**src/rtl/apb5_pkg.sv**
```systemverilog
// Shared definitions for the APB5 command master.
// Holds the transfer FSM encoding and the PPROT bit positions.
package apb5_pkg;

    typedef enum logic [1:0] {
        ST_IDLE   = 2'd0,
        ST_SETUP  = 2'd1,
        ST_ACCESS = 2'd2
    } apb_state_e;

    localparam int PPROT_PRIV   = 0;
    localparam int PPROT_NONSEC = 1;
    localparam int PPROT_INSTR  = 2;

endpackage

```
**src/rtl/apb5_if_rev_e.sv**
```systemverilog
// APB5 (rev E) bus bundle with requester and completer views.
interface apb5_if_rev_e #(
    parameter int ADDR_WIDTH      = 32,
    parameter int DATA_WIDTH      = 32,
    parameter int USER_REQ_WIDTH  = 32,
    parameter int USER_DATA_WIDTH = 32,
    parameter int USER_RESP_WIDTH = 32
);
    logic [ADDR_WIDTH-1:0]      paddr;
    logic [2:0]                 pprot;
    logic                       pnse;
    logic                       pselx;
    logic                       penable;
    logic                       pwrite;
    logic [DATA_WIDTH-1:0]      pwdata;
    logic [DATA_WIDTH/8-1:0]    pstrb;
    logic                       pready;
    logic [DATA_WIDTH-1:0]      prdata;
    logic                       pslverr;
    logic                       pwakeup;
    logic [USER_REQ_WIDTH-1:0]  pauser;
    logic [USER_DATA_WIDTH-1:0] pwuser;
    logic [USER_DATA_WIDTH-1:0] pruser;
    logic [USER_RESP_WIDTH-1:0] pbuser;

    modport master (
        output paddr, pprot, pnse, pselx, penable, pwrite, pwdata, pstrb,
               pwakeup, pauser, pwuser,
        input  pready, prdata, pslverr, pruser, pbuser
    );

    modport slave (
        input  paddr, pprot, pnse, pselx, penable, pwrite, pwdata, pstrb,
               pwakeup, pauser, pwuser,
        output pready, prdata, pslverr, pruser, pbuser
    );
endinterface

```
**src/rtl/apb5_rsp_reg.sv**
```systemverilog
// Response holding register: loads on a completed transfer, holds until consumed.
// A capture in the same cycle as a consume wins, so no response is ever dropped.
module apb5_rsp_reg #(
    parameter int DATA_WIDTH      = 32,
    parameter int USER_DATA_WIDTH = 32,
    parameter int USER_RESP_WIDTH = 32
) (
    input  logic                       clk_i,
    input  logic                       rst_i,
    input  logic                       capture_i,
    input  logic                       ready_i,
    input  logic [DATA_WIDTH-1:0]      rdata_i,
    input  logic                       slverr_i,
    input  logic [USER_DATA_WIDTH-1:0] ruser_i,
    input  logic [USER_RESP_WIDTH-1:0] buser_i,
    output logic                       valid_o,
    output logic [DATA_WIDTH-1:0]      rdata_o,
    output logic                       slverr_o,
    output logic [USER_DATA_WIDTH-1:0] ruser_o,
    output logic [USER_RESP_WIDTH-1:0] buser_o
);
    logic                       valid_q, valid_d;
    logic [DATA_WIDTH-1:0]      rdata_q;
    logic                       slverr_q;
    logic [USER_DATA_WIDTH-1:0] ruser_q;
    logic [USER_RESP_WIDTH-1:0] buser_q;

    always_comb begin
        valid_d = valid_q;
        if (capture_i) begin
            valid_d = 1'b1;
        end else if (ready_i) begin
            valid_d = 1'b0;
        end
    end

    always_ff @(posedge clk_i) begin
        if (rst_i) begin
            valid_q  <= 1'b0;
            rdata_q  <= '0;
            slverr_q <= 1'b0;
            ruser_q  <= '0;
            buser_q  <= '0;
        end else begin
            valid_q <= valid_d;
            if (capture_i) begin
                rdata_q  <= rdata_i;
                slverr_q <= slverr_i;
                ruser_q  <= ruser_i;
                buser_q  <= buser_i;
            end
        end
    end

    assign valid_o  = valid_q;
    assign rdata_o  = rdata_q;
    assign slverr_o = slverr_q;
    assign ruser_o  = ruser_q;
    assign buser_o  = buser_q;
endmodule

```
**src/rtl/apb5_cmd_master.sv**
```systemverilog
// APB5 requester: turns a valid/ready command into one SETUP/ACCESS transfer
// and parks the completion in a response register until it is consumed.
module apb5_cmd_master
    import apb5_pkg::*;
#(
    parameter int ADDR_WIDTH      = 32,
    parameter int DATA_WIDTH      = 32,
    parameter int USER_REQ_WIDTH  = 32,
    parameter int USER_DATA_WIDTH = 32,
    parameter int USER_RESP_WIDTH = 32
) (
    input  logic                       pclk,
    input  logic                       preset,
    input  logic                       cmd_valid,
    output logic                       cmd_ready,
    input  logic [ADDR_WIDTH-1:0]      cmd_addr,
    input  logic                       cmd_write,
    input  logic [DATA_WIDTH-1:0]      cmd_wdata,
    input  logic [DATA_WIDTH/8-1:0]    cmd_strb,
    input  logic [2:0]                 cmd_prot,
    input  logic                       cmd_nse,
    input  logic [USER_REQ_WIDTH-1:0]  cmd_auser,
    input  logic [USER_DATA_WIDTH-1:0] cmd_wuser,
    output logic                       rsp_valid,
    input  logic                       rsp_ready,
    output logic [DATA_WIDTH-1:0]      rsp_rdata,
    output logic                       rsp_slverr,
    output logic [USER_DATA_WIDTH-1:0] rsp_ruser,
    output logic [USER_RESP_WIDTH-1:0] rsp_buser,
    apb5_if_rev_e.master               m
);
    apb_state_e state_q, state_d;

    logic [ADDR_WIDTH-1:0]      addr_q;
    logic                       write_q;
    logic [DATA_WIDTH-1:0]      wdata_q;
    logic [DATA_WIDTH/8-1:0]    strb_q;
    logic [2:0]                 prot_q;
    logic                       nse_q;
    logic [USER_REQ_WIDTH-1:0]  auser_q;
    logic [USER_DATA_WIDTH-1:0] wuser_q;

    logic accept;
    logic capture;
    logic psel;
    logic pen;

    always_ff @(posedge pclk) begin
        if (preset) begin
            state_q <= ST_IDLE;
        end else begin
            state_q <= state_d;
        end
    end

    always_comb begin
        state_d   = state_q;
        cmd_ready = 1'b0;
        psel      = 1'b0;
        pen       = 1'b0;
        case (state_q)
            ST_IDLE: begin
                cmd_ready = !preset && (!rsp_valid || rsp_ready);
                if (cmd_valid && cmd_ready) state_d = ST_SETUP;
            end
            ST_SETUP: begin
                psel    = !preset;
                state_d = ST_ACCESS;
            end
            ST_ACCESS: begin
                psel = !preset;
                pen  = !preset;
                if (m.pready) state_d = ST_IDLE;
            end
            default: state_d = ST_IDLE;
        endcase
    end

    assign accept  = cmd_valid && cmd_ready;
    assign capture = pen && m.pready;

    // Write-only fields are zeroed at load so reads never leak stale data onto the bus.
    always_ff @(posedge pclk) begin
        if (preset) begin
            addr_q  <= '0;
            write_q <= 1'b0;
            wdata_q <= '0;
            strb_q  <= '0;
            prot_q  <= '0;
            nse_q   <= 1'b0;
            auser_q <= '0;
            wuser_q <= '0;
        end else if (accept) begin
            addr_q               <= cmd_addr;
            write_q              <= cmd_write;
            wdata_q              <= cmd_write ? cmd_wdata : '0;
            strb_q               <= cmd_write ? cmd_strb : '0;
            prot_q[PPROT_PRIV]   <= cmd_prot[PPROT_PRIV];
            prot_q[PPROT_NONSEC] <= cmd_prot[PPROT_NONSEC];
            prot_q[PPROT_INSTR]  <= cmd_prot[PPROT_INSTR];
            nse_q                <= cmd_nse;
            auser_q              <= cmd_auser;
            wuser_q              <= cmd_write ? cmd_wuser : '0;
        end
    end

    assign m.pselx   = psel;
    assign m.penable = pen;
    assign m.pwakeup = psel;
    assign m.paddr   = addr_q;
    assign m.pwrite  = write_q;
    assign m.pwdata  = wdata_q;
    assign m.pstrb   = strb_q;
    assign m.pprot   = prot_q;
    assign m.pnse    = nse_q;
    assign m.pauser  = auser_q;
    assign m.pwuser  = wuser_q;

    apb5_rsp_reg #(
        .DATA_WIDTH      (DATA_WIDTH),
        .USER_DATA_WIDTH (USER_DATA_WIDTH),
        .USER_RESP_WIDTH (USER_RESP_WIDTH)
    ) u_rsp (
        .clk_i     (pclk),
        .rst_i     (preset),
        .capture_i (capture),
        .ready_i   (rsp_ready),
        .rdata_i   (write_q ? '0 : m.prdata),
        .slverr_i  (m.pslverr),
        .ruser_i   (write_q ? '0 : m.pruser),
        .buser_i   (m.pbuser),
        .valid_o   (rsp_valid),
        .rdata_o   (rsp_rdata),
        .slverr_o  (rsp_slverr),
        .ruser_o   (rsp_ruser),
        .buser_o   (rsp_buser)
    );
endmodule

```
**src/flat_wrapper.sv**
```systemverilog
// flat-port wrapper written by rule: the top's interface ports become plain ports
module apb5_cmd_master_flat import apb5_pkg::*;
#(
    parameter int ADDR_WIDTH      = 32,
    parameter int DATA_WIDTH      = 32,
    parameter int USER_REQ_WIDTH  = 32,
    parameter int USER_DATA_WIDTH = 32,
    parameter int USER_RESP_WIDTH = 32
)
  (pclk, preset, cmd_valid, cmd_ready, cmd_addr, cmd_write, cmd_wdata, cmd_strb, cmd_prot, cmd_nse, cmd_auser, cmd_wuser, rsp_valid, rsp_ready, rsp_rdata, rsp_slverr, rsp_ruser, rsp_buser, m_paddr, m_pprot, m_pnse, m_pselx, m_penable, m_pwrite, m_pwdata, m_pstrb, m_pwakeup, m_pauser, m_pwuser, m_pready, m_prdata, m_pslverr, m_pruser, m_pbuser);
  apb5_if_rev_e #(.ADDR_WIDTH(ADDR_WIDTH), .DATA_WIDTH(DATA_WIDTH), .USER_REQ_WIDTH(USER_REQ_WIDTH), .USER_DATA_WIDTH(USER_DATA_WIDTH), .USER_RESP_WIDTH(USER_RESP_WIDTH)) m_i ();
  input  logic pclk;
  input  logic preset;
  input  logic cmd_valid;
  output logic cmd_ready;
  input  logic [ADDR_WIDTH-1:0] cmd_addr;
  input  logic cmd_write;
  input  logic [DATA_WIDTH-1:0] cmd_wdata;
  input  logic [DATA_WIDTH/8-1:0] cmd_strb;
  input  logic [2:0] cmd_prot;
  input  logic cmd_nse;
  input  logic [USER_REQ_WIDTH-1:0] cmd_auser;
  input  logic [USER_DATA_WIDTH-1:0] cmd_wuser;
  output logic rsp_valid;
  input  logic rsp_ready;
  output logic [DATA_WIDTH-1:0] rsp_rdata;
  output logic rsp_slverr;
  output logic [USER_DATA_WIDTH-1:0] rsp_ruser;
  output logic [USER_RESP_WIDTH-1:0] rsp_buser;
  output wire logic [$bits(m_i.paddr)-1:0] m_paddr;
  output wire logic [$bits(m_i.pprot)-1:0] m_pprot;
  output wire logic [$bits(m_i.pnse)-1:0] m_pnse;
  output wire logic [$bits(m_i.pselx)-1:0] m_pselx;
  output wire logic [$bits(m_i.penable)-1:0] m_penable;
  output wire logic [$bits(m_i.pwrite)-1:0] m_pwrite;
  output wire logic [$bits(m_i.pwdata)-1:0] m_pwdata;
  output wire logic [$bits(m_i.pstrb)-1:0] m_pstrb;
  output wire logic [$bits(m_i.pwakeup)-1:0] m_pwakeup;
  output wire logic [$bits(m_i.pauser)-1:0] m_pauser;
  output wire logic [$bits(m_i.pwuser)-1:0] m_pwuser;
  input wire logic [$bits(m_i.pready)-1:0] m_pready;
  input wire logic [$bits(m_i.prdata)-1:0] m_prdata;
  input wire logic [$bits(m_i.pslverr)-1:0] m_pslverr;
  input wire logic [$bits(m_i.pruser)-1:0] m_pruser;
  input wire logic [$bits(m_i.pbuser)-1:0] m_pbuser;
  assign m_paddr = m_i.paddr;
  assign m_pprot = m_i.pprot;
  assign m_pnse = m_i.pnse;
  assign m_pselx = m_i.pselx;
  assign m_penable = m_i.penable;
  assign m_pwrite = m_i.pwrite;
  assign m_pwdata = m_i.pwdata;
  assign m_pstrb = m_i.pstrb;
  assign m_pwakeup = m_i.pwakeup;
  assign m_pauser = m_i.pauser;
  assign m_pwuser = m_i.pwuser;
  assign m_i.pready = m_pready;
  assign m_i.prdata = m_prdata;
  assign m_i.pslverr = m_pslverr;
  assign m_i.pruser = m_pruser;
  assign m_i.pbuser = m_pbuser;
  apb5_cmd_master #(.ADDR_WIDTH(ADDR_WIDTH), .DATA_WIDTH(DATA_WIDTH), .USER_REQ_WIDTH(USER_REQ_WIDTH), .USER_DATA_WIDTH(USER_DATA_WIDTH), .USER_RESP_WIDTH(USER_RESP_WIDTH)) u_core (.pclk(pclk), .preset(preset), .cmd_valid(cmd_valid), .cmd_ready(cmd_ready), .cmd_addr(cmd_addr), .cmd_write(cmd_write), .cmd_wdata(cmd_wdata), .cmd_strb(cmd_strb), .cmd_prot(cmd_prot), .cmd_nse(cmd_nse), .cmd_auser(cmd_auser), .cmd_wuser(cmd_wuser), .rsp_valid(rsp_valid), .rsp_ready(rsp_ready), .rsp_rdata(rsp_rdata), .rsp_slverr(rsp_slverr), .rsp_ruser(rsp_ruser), .rsp_buser(rsp_buser), .m(m_i));
endmodule
```
**config.mk**
```make
export PLATFORM = ihp-sg13g2
export DESIGN_NAME = apb5_cmd_master_flat
export DESIGN_NICKNAME = d
export VERILOG_FILES = /design/src/rtl/apb5_pkg.sv /design/src/rtl/apb5_if_rev_e.sv /design/src/rtl/apb5_rsp_reg.sv /design/src/rtl/apb5_cmd_master.sv /design/src/flat_wrapper.sv
export SDC_FILE = /design/constraint.sdc
export NUM_CORES = 1
export LEC_CHECK = 0
export BUFFER_PORTS_ARGS = -buffer_cell sg13g2_buf_2
export CORE_MARGIN = 20
export CORE_UTILIZATION = 40
export CTS_CLUSTER_SIZE = 8
export DETAILED_ROUTE_END_ITERATION = 16
export PLACE_DENSITY = 0.68
export SLEW_MARGIN = 20
export SYNTH_ARGS = -nofsm -noshare
export SYNTH_HDL_FRONTEND = slang
export SYNTH_SLANG_ARGS = --single-unit
```
**constraint.sdc**
```tcl
create_clock -name pclk -period 1.7 [get_ports pclk]
set_input_delay 0.085 -clock pclk [delete_from_list [all_inputs] [get_ports pclk]]
set_output_delay 0.085 -clock pclk [all_outputs]
set_load 0.05 [all_outputs]
```
==> metrics.cfg, run 1 <==
[clock_network]
cts_made_buffers = 39
cts_sinks = 237
clkLatencyLatePin_ns = 0.29
cts.clk_slew.worst_paths_ns = 0.03
htree_num_levels = 3
clk_path_buf_depth = 3
root_buffer = buf_8
cts_tree = done
cts_resized = 0

[yosys]
yosysWarningCount = 1
synthCells = 927
avgSynthCellArea_um2 = 21.69
seq_area_frac_synth_pct = 57.75
synth.cell_area_mm2 = 0.02010
ys_types = 20
ys_ff_latch = 237

[sta]
fmaxAchievable_mhz = 782.5
layout_min_cycle_time_ns = 1.278
drv_fanout = 0
hold_violations = 0
skew_ns = 0.009817
finalMaxSlewViolations = 0
rsz0062_at_grt = no
setup_violations = 0
fin_crit_sh_pct = 75.17
tightest_slew_ns = 0.2891
slew_headroom_pct = 88.47
fin_setup_tns_ns = 0

[final_layout]
final_area_mm2 = 0.02962
final_common_cell = buf_2
fill_cells = 2471
stdcell_count = 1829
final_cell_mix = 484 x buf_2, 300 x nor2b_1, 237 x dfrbpq_1, 237 x tiehi, 234 x mux2_1
diodes = 0
layout.nets = 2067
area_delta_synth_final_pct = 47.36
drive_gt1_share_pct = 29.09

[routing]
wl_metal4_um = 935
drc = 0
viasPerCell = 4.914
drtIter0Drc = 342
wl_metal3_um = 24600
wl_metal2_um = 28660
first_pass_iters = 4
wl_per_cell_um = 29.64
ant_nets = 0
num_vias = 8987
routed_wl_um = 54210

[run_status]
outcome = complete, no violations

[floorplanning]
start_util_pct = 40.99
core_area_mm2 = 0.04904
io_pins = 478
die_w_um = 264.2
dieArea_mm2 = 0.06979
num_rows = 58
n_tap_cell = 0
dieHeight_um = 264.2

[critical_path]
reg2reg_setup_slack_ns = 0.42
crit_slowest_cell = buf_1
reg2reg_to = u_core.m.paddr[23]
slowest_delay_ns = 0.26
path_buf_inv = 3
cp_max_fo = 8
cp_data_required_time_ns = 1.87
cp_cell_sequence = nand2b_1 -> nand4_1 -> buf_4 -> buf_1 -> buf_1 -> mux2_1
critPathCaptureType = register
worstPathArrival_ns = 1.44
critPathKind = register to register
worstRegToRegCells = 6
cpLargestDelayFamily = buffers and inverters
cp-start-kind = register
r2r_start = u_core.u_rsp.valid_o
cp_common_cell = buf_1

[grt]
grt_pass1_vias = 9849
grt_pass1_wl_um = 77020
grt_max_degree = 9
grt-ovfl-total = 0
grt_usage_pct = 9.878
grt_antenna_before_repair = 0

[power]
power.density_mw_per_mm2 = 489.3
internal_power_w = 0.01182
pwr-share-comb_pct = 11.7
cellLeakagePower_nw = 1444
power.share.clock_pct = 33.4
power.switching_w = 0.002674
switching_share_pct = 18.45
pwr-share-seq_pct = 55.0
vdd_drop_max_uv = 8177

[place]
dp.cells = 1685
port_buffers = 477
gp_congestion = 0.6150
post-dp-hpwl_um = 43350
postPlaceCellArea_mm2 = 0.02627

[hold_path]
hold_start = rsp_ready
hp-class = input pin to register
holdPathEnd = u_core.u_rsp.valid_o
holdPathStages = 3

[job]
maxCapViolCount = 0

power groups by stage:
stage | clock network (W) | logic, W | registers [W]
final | 0.00484 | 0.00169 | 0.00797
after global routing | 0.00510 | 0.00179 | 0.00799
after CTS | 0.00491 | 0.00168 | 0.00797
after detailed placement | 0 | 0.00153 | 0.00803
after global placement | 0 | 0.00152 | 0.00802
after floorplan | 0 | 0.000614 | 0.00841
worst max path at each step:
| stage | slack [ns] | depth (start not counted) | from | endpoint |
|---|---|---|---|---|
| after floorplan | 0.63 | 6 | u_core.u_rsp.valid_o | u_core.m.paddr[16] |
| after global placement | 0.40 | 7 | preset | u_core.u_rsp.buser_o[13] |
| after detailed placement | 0.37 | 7 | preset | u_core.u_rsp.buser_o[16] |
| after CTS | 0.40 | 6 | u_core.u_rsp.valid_o | u_core.m.pwuser[13] |
| after global routing | 0.30 | 6 | u_core.u_rsp.valid_o | u_core.m.pauser[25] |
| final | 0.42 | 6 | u_core.u_rsp.valid_o | u_core.m.paddr[23] |
worst reg2reg max path: stages, from the launching register on:
cell,delay [ns]
dfrbpq_1,0.18
nand2b_1,0.09
nand4_1,0.07
buf_4,0.14
buf_1,0.18
buf_1,0.26
mux2_1,0.23
flip-flops by register name, summed over array words and instances, names as in the netlist:
signal and flops:
u_core.u_rsp.valid_o 1, u_core.m.paddr 32, u_core.m.pwrite 1, u_core.m.pprot 3
u_core.m.pnse 1, u_core.state_q 2, u_core.u_rsp.ruser_o 32, u_core.u_rsp.rdata_o 32
u_core.m.pauser 32, u_core.u_rsp.buser_o 32, u_core.m.pwuser 32, u_core.u_rsp.slverr_o 1
u_core.m.pstrb 4, u_core.m.pwdata 32
metal layers:
metal	up-vias	track usage (%)	part of all wire (%)
Metal1	4784	-	-
Metal2	4098	24.08	53
Metal3	101	16.00	45
Metal4	4	0.2863	1.7
Metal5	-	0	0.041
synth_stat cells (all sizes together):
master | instances | area (um^2)
nor2b | 300 | 2722
dfrbpq | 237 | 11610
mux2 | 234 | 4246
buf | 69 | 751.2
and2 | 64 | 580.6
nor2 | 6 | 47.17
nand2 | 5 | 36.29
nand2b | 3 | 27.22
inv | 2 | 16.33
o21ai | 2 | 18.14
a21oi | 1 | 9.072
and3 | 1 | 12.70
nand3 | 1 | 9.072
nand4 | 1 | 10.89
tiehi | 1 | 7.258
area by class of cell:
cell class                      count  area (um^2)  share of cell area (%)
Tie cell                          237         1720                   5.806
Timing Repair Buffer              693         6871                   23.19
Clock buffer                       42         1687                   5.696
Sequential cell                   237        11610                   39.19
Inverter                            2        16.33                 0.05512
Multi-Input combinational cell    618         7718                   26.06
through the flow:
step	worst slack (ns)	utilization, %	hold WS, ns	total power [W]
after floorplan	0.6282	-	0.2162	0.009023
after global placement	0.4033	53.57	0.2769	0.009538
after detailed placement	0.3660	53.57	0.2784	0.009553
after CTS	0.4029	60.37	0.002096	0.01456
after global routing	0.3017	60.41	0.01318	0.01488
final	0.4221	60.41	0.04196	0.01449
kinds of logic (layout without fill, tap and decap cells):
family | after synthesis | in the layout | share of synthesized area [%]
buf+inv | 71 | 737 | 3.818
simple gates | 381 | 381 | 17.14
other cells | 1 | 237 | 0.03610
flops | 237 | 237 | 57.75
compound gates | 3 | 3 | 0.1354
mux | 234 | 234 | 21.12
what timing repair did:
item                      in CTS  in global routing
setup buffers                  0                  0
hold endpoints to repair     101                  1
hold buffers                 101                  1
No activity file was read; power rests on OpenSTA's default activity.
==> inputs of run 2 (changes only) <==
Settings changed: ABC_AREA from default to 1, PLACE_DENSITY 0.68 to 0.69.
Clock period 1.7 ns to 1.1 ns, I/O delays scaled along.
==> metrics.cfg, run 2 <==
[power]
power.density_mw_per_mm2 = 665.5  ; +36%
cellLeakagePower_nw = 1462  ; +1.3%
vdd_drop_max_uv = 18960  ; +130%

[yosys]
yosysTopAreaCellShare_pct = 53.94  ; -3.8 points
ys.flop_type = dfrbpq_1
synthCells = 1269  ; +37%
synthTopCellsByArea = dfrbpq_1 54%, nor3_1 9.3%, nor2_1 7.2%, nor2b_1 6.4%, nor3_2 3.7%
synth.cell_area_mm2 = 0.02153  ; +7.1%
avgSynthCellArea_um2 = 16.96  ; -22%
synth_common_cells = 237 x dfrbpq_1, 221 x nor3_1, 215 x nor2_1
synth.most_common_cell = dfrbpq_1
ys_types = 21  ; +5.0%
ys_ff_latch = 237  ; unchanged
seq_area_frac_synth_pct = 53.94  ; -3.8 points
yosysWarningCount = 1  ; unchanged
yosysTopAreaCell = dfrbpq_1

[critical_path]
cp_data_required_time_ns = 1.25  ; -0.62 ns
cp_max_fo = 8  ; unchanged
cp-start-kind = register
cpLargestDelayFamily = buffers and inverters
cp_common_cell = buf_8
cp_cell_sequence = buf_8 -> inv_4 -> nor3_2 -> nand2_2 -> buf_8 -> inv_16 -> buf_8 -> buf_8 -> nor2_1 -> nor3_2
critPathCaptureType = register
slowest_delay_ns = 0.19  ; -0.07 ns
critPathKind = register to register
worstPathArrival_ns = 1.24  ; -0.20 ns
crit_slowest_cell = dfrbpq_2
path_buf_inv = 6  ; +3

[run_status]
outcome = complete, no violations

[sta]
tightest_slew_ns = 0.2502  ; -0.03899 ns
slew_headroom_pct = 90.02  ; +1.6 points
skew_ns = 0.006010  ; -0.003807 ns
fin_setup_tns_ns = 0  ; unchanged
rsz0062_at_grt = yes
fin_ws_ns = 0.004738  ; -0.4173 ns
drv_fanout = 0  ; unchanged
fin_crit_sh_pct = 99.57  ; +24 points
layout_min_cycle_time_ns = 1.095  ; -0.1827 ns
hold_violations = 0  ; unchanged
finalMaxSlewViolations = 0  ; unchanged
setup_violations = 0  ; unchanged
fmaxAchievable_mhz = 913.0  ; +17%

[floorplanning]
dieHeight_um = 272.0  ; +3.0%
io_pins = 478  ; unchanged
dieArea_mm2 = 0.07397  ; +6.0%
num_rows = 60  ; +3.4%
n_tap_cell = 0  ; unchanged
die_w_um = 272.0  ; +3.0%
start_util_pct = 41.02  ; about the same
core_area_mm2 = 0.05247  ; +7.0%

[clock_network]
htree_num_levels = 3  ; unchanged
cts.clk_slew.worst_paths_ns = 0.03  ; about the same
cts_made_buffers = 39  ; unchanged
clkLatencyLatePin_ns = 0.29  ; about the same
cts_sinks = 237  ; unchanged
clk_path_buf_depth = 3  ; unchanged
root_buffer = buf_8
cts_tree = done

[final_layout]
area_delta_synth_final_pct = 57.89
diodes = 0  ; unchanged
final_area_mm2 = 0.03399  ; +15%
drive_gt1_share_pct = 40.57  ; +11 points
final_cell_mix = 518 x buf_2, 237 x tiehi, 234 x dfrbpq_1, 186 x nor2_1, 163 x dlygate4sd3_1
final_common_cell = buf_2
fin_util_pct = 64.77  ; +4.4 points
layout.nets = 2533  ; +23%

[place]
port_buffers = 477  ; unchanged
pre_cts_ws_ns = -0.07782  ; -0.4438 ns
postPlaceCellArea_mm2 = 0.02834  ; +7.9%
post-dp-hpwl_um = 48230  ; +11%
gp_congestion = 0.6029  ; -2.0%

[routing]
ant_nets = 0  ; unchanged
routed_wl_um = 64360  ; +19%
wl_metal4_um = 1933  ; +110%
viasPerCell = 5.132  ; +4.4%
wl_per_cell_um = 28.04  ; -5.4%
drc = 0  ; unchanged
wl_metal3_um = 26380  ; +7.2%
wl_metal2_um = 36050  ; +26%
drtIter0Drc = 593  ; +73%
first_pass_iters = 4  ; unchanged
num_vias = 11780  ; +31%

[hold_path]
hp-class = input pin to register

[grt]
grt_pass1_wl_um = 89600  ; +16%
grt-ovfl-total = 0  ; unchanged
grt_usage_pct = 10.60  ; +0.72 points
grt_pass1_vias = 12090  ; +23%
grt_antenna_before_repair = 0  ; unchanged
grt_max_degree = 9  ; unchanged

[job]
maxCapViolCount = 0  ; unchanged

==> run 2: cell type report <==
class,count,area (um^2)
inverter,39,255.8
clock buffer,42,1687
tie,237,1720
timing repair buffer,859,9800
fill,2530,18490
multi-input combinational,881,8909
sequential,237,11620
==> run 2: timing repair <==
action,in CTS,in global routing
setup buffers,2,6
resized for setup,42,146
hold endpoints to repair,147,16
setup endpoints to repair,58,194
pin swaps,3,8
hold buffers,147,16
==> run 2: logic make-up after synthesis <==
kind of cell	Yosys count	share of synthesized area [%]
DFF	237	53.94
buffers and inverters	150	8.336
other	1	0.03372
and+or+nand+nor	846	36.22
AOI/OAI and AO/OA	35	1.475
==> run 2: power breakdown <==
group          internal [W]  switching, W  total [W]
Combinational       0.00130       0.00161    0.00290
Sequential           0.0121      0.000126     0.0122
Clock               0.00489       0.00260    0.00749
Total                0.0183       0.00434     0.0226
==> run 2: final timing paths <==
| check | depth (start not counted) | slack [ns] | endpoint | start |
|---|---|---|---|---|
| setup / recovery | 10 | 0.005 | u_core.u_rsp.rdata_o[10] | u_core.state_q[1] |
| hold / removal | 3 | 0.03 | u_core.m.pauser[22] | cmd_auser[22] |
| setup reg to reg | 10 | 0.005 | u_core.u_rsp.rdata_o[10] | u_core.state_q[1] |
| hold reg to reg | 2 | 0.30 | u_core.u_rsp.buser_o[31] | u_core.u_rsp.buser_o[31] |
==> run 2: worst reg2reg max path, stage by stage (launching register included) <==
cell      delay (ns)
dfrbpq_2        0.19
buf_8           0.08
inv_4           0.02
nor3_2          0.12
nand2_2         0.08
buf_8           0.11
inv_16          0.04
buf_8           0.07
buf_8           0.07
nor2_1          0.05
nor3_2          0.11
==> run 2: metrics by stage <==
| step | power, W | hold slack [ns] | instances |
|---|---|---|---|
| floorplan | 0.01380 | 0.1372 | 1505 |
| global placement | 0.01460 | 0.2302 | 2082 |
| detailed placement | 0.01463 | 0.2324 | 2082 |
| CTS | 0.02246 | 0.00002284 | 2273 |
| global route | 0.02320 | -0.001928 | 2295 |
| finish | 0.02262 | 0.02571 | 2295 |
==> run 2: routing by layer <==
metal / up-vias / track usage, % / part of all wire, %
Metal1: 6106 / - / -
Metal2: 5404 / 27.40 / 56
Metal3: 267 / 15.85 / 41
Metal4: 0 / 0.4097 / 3.0
Metal5: - / 0 / 0
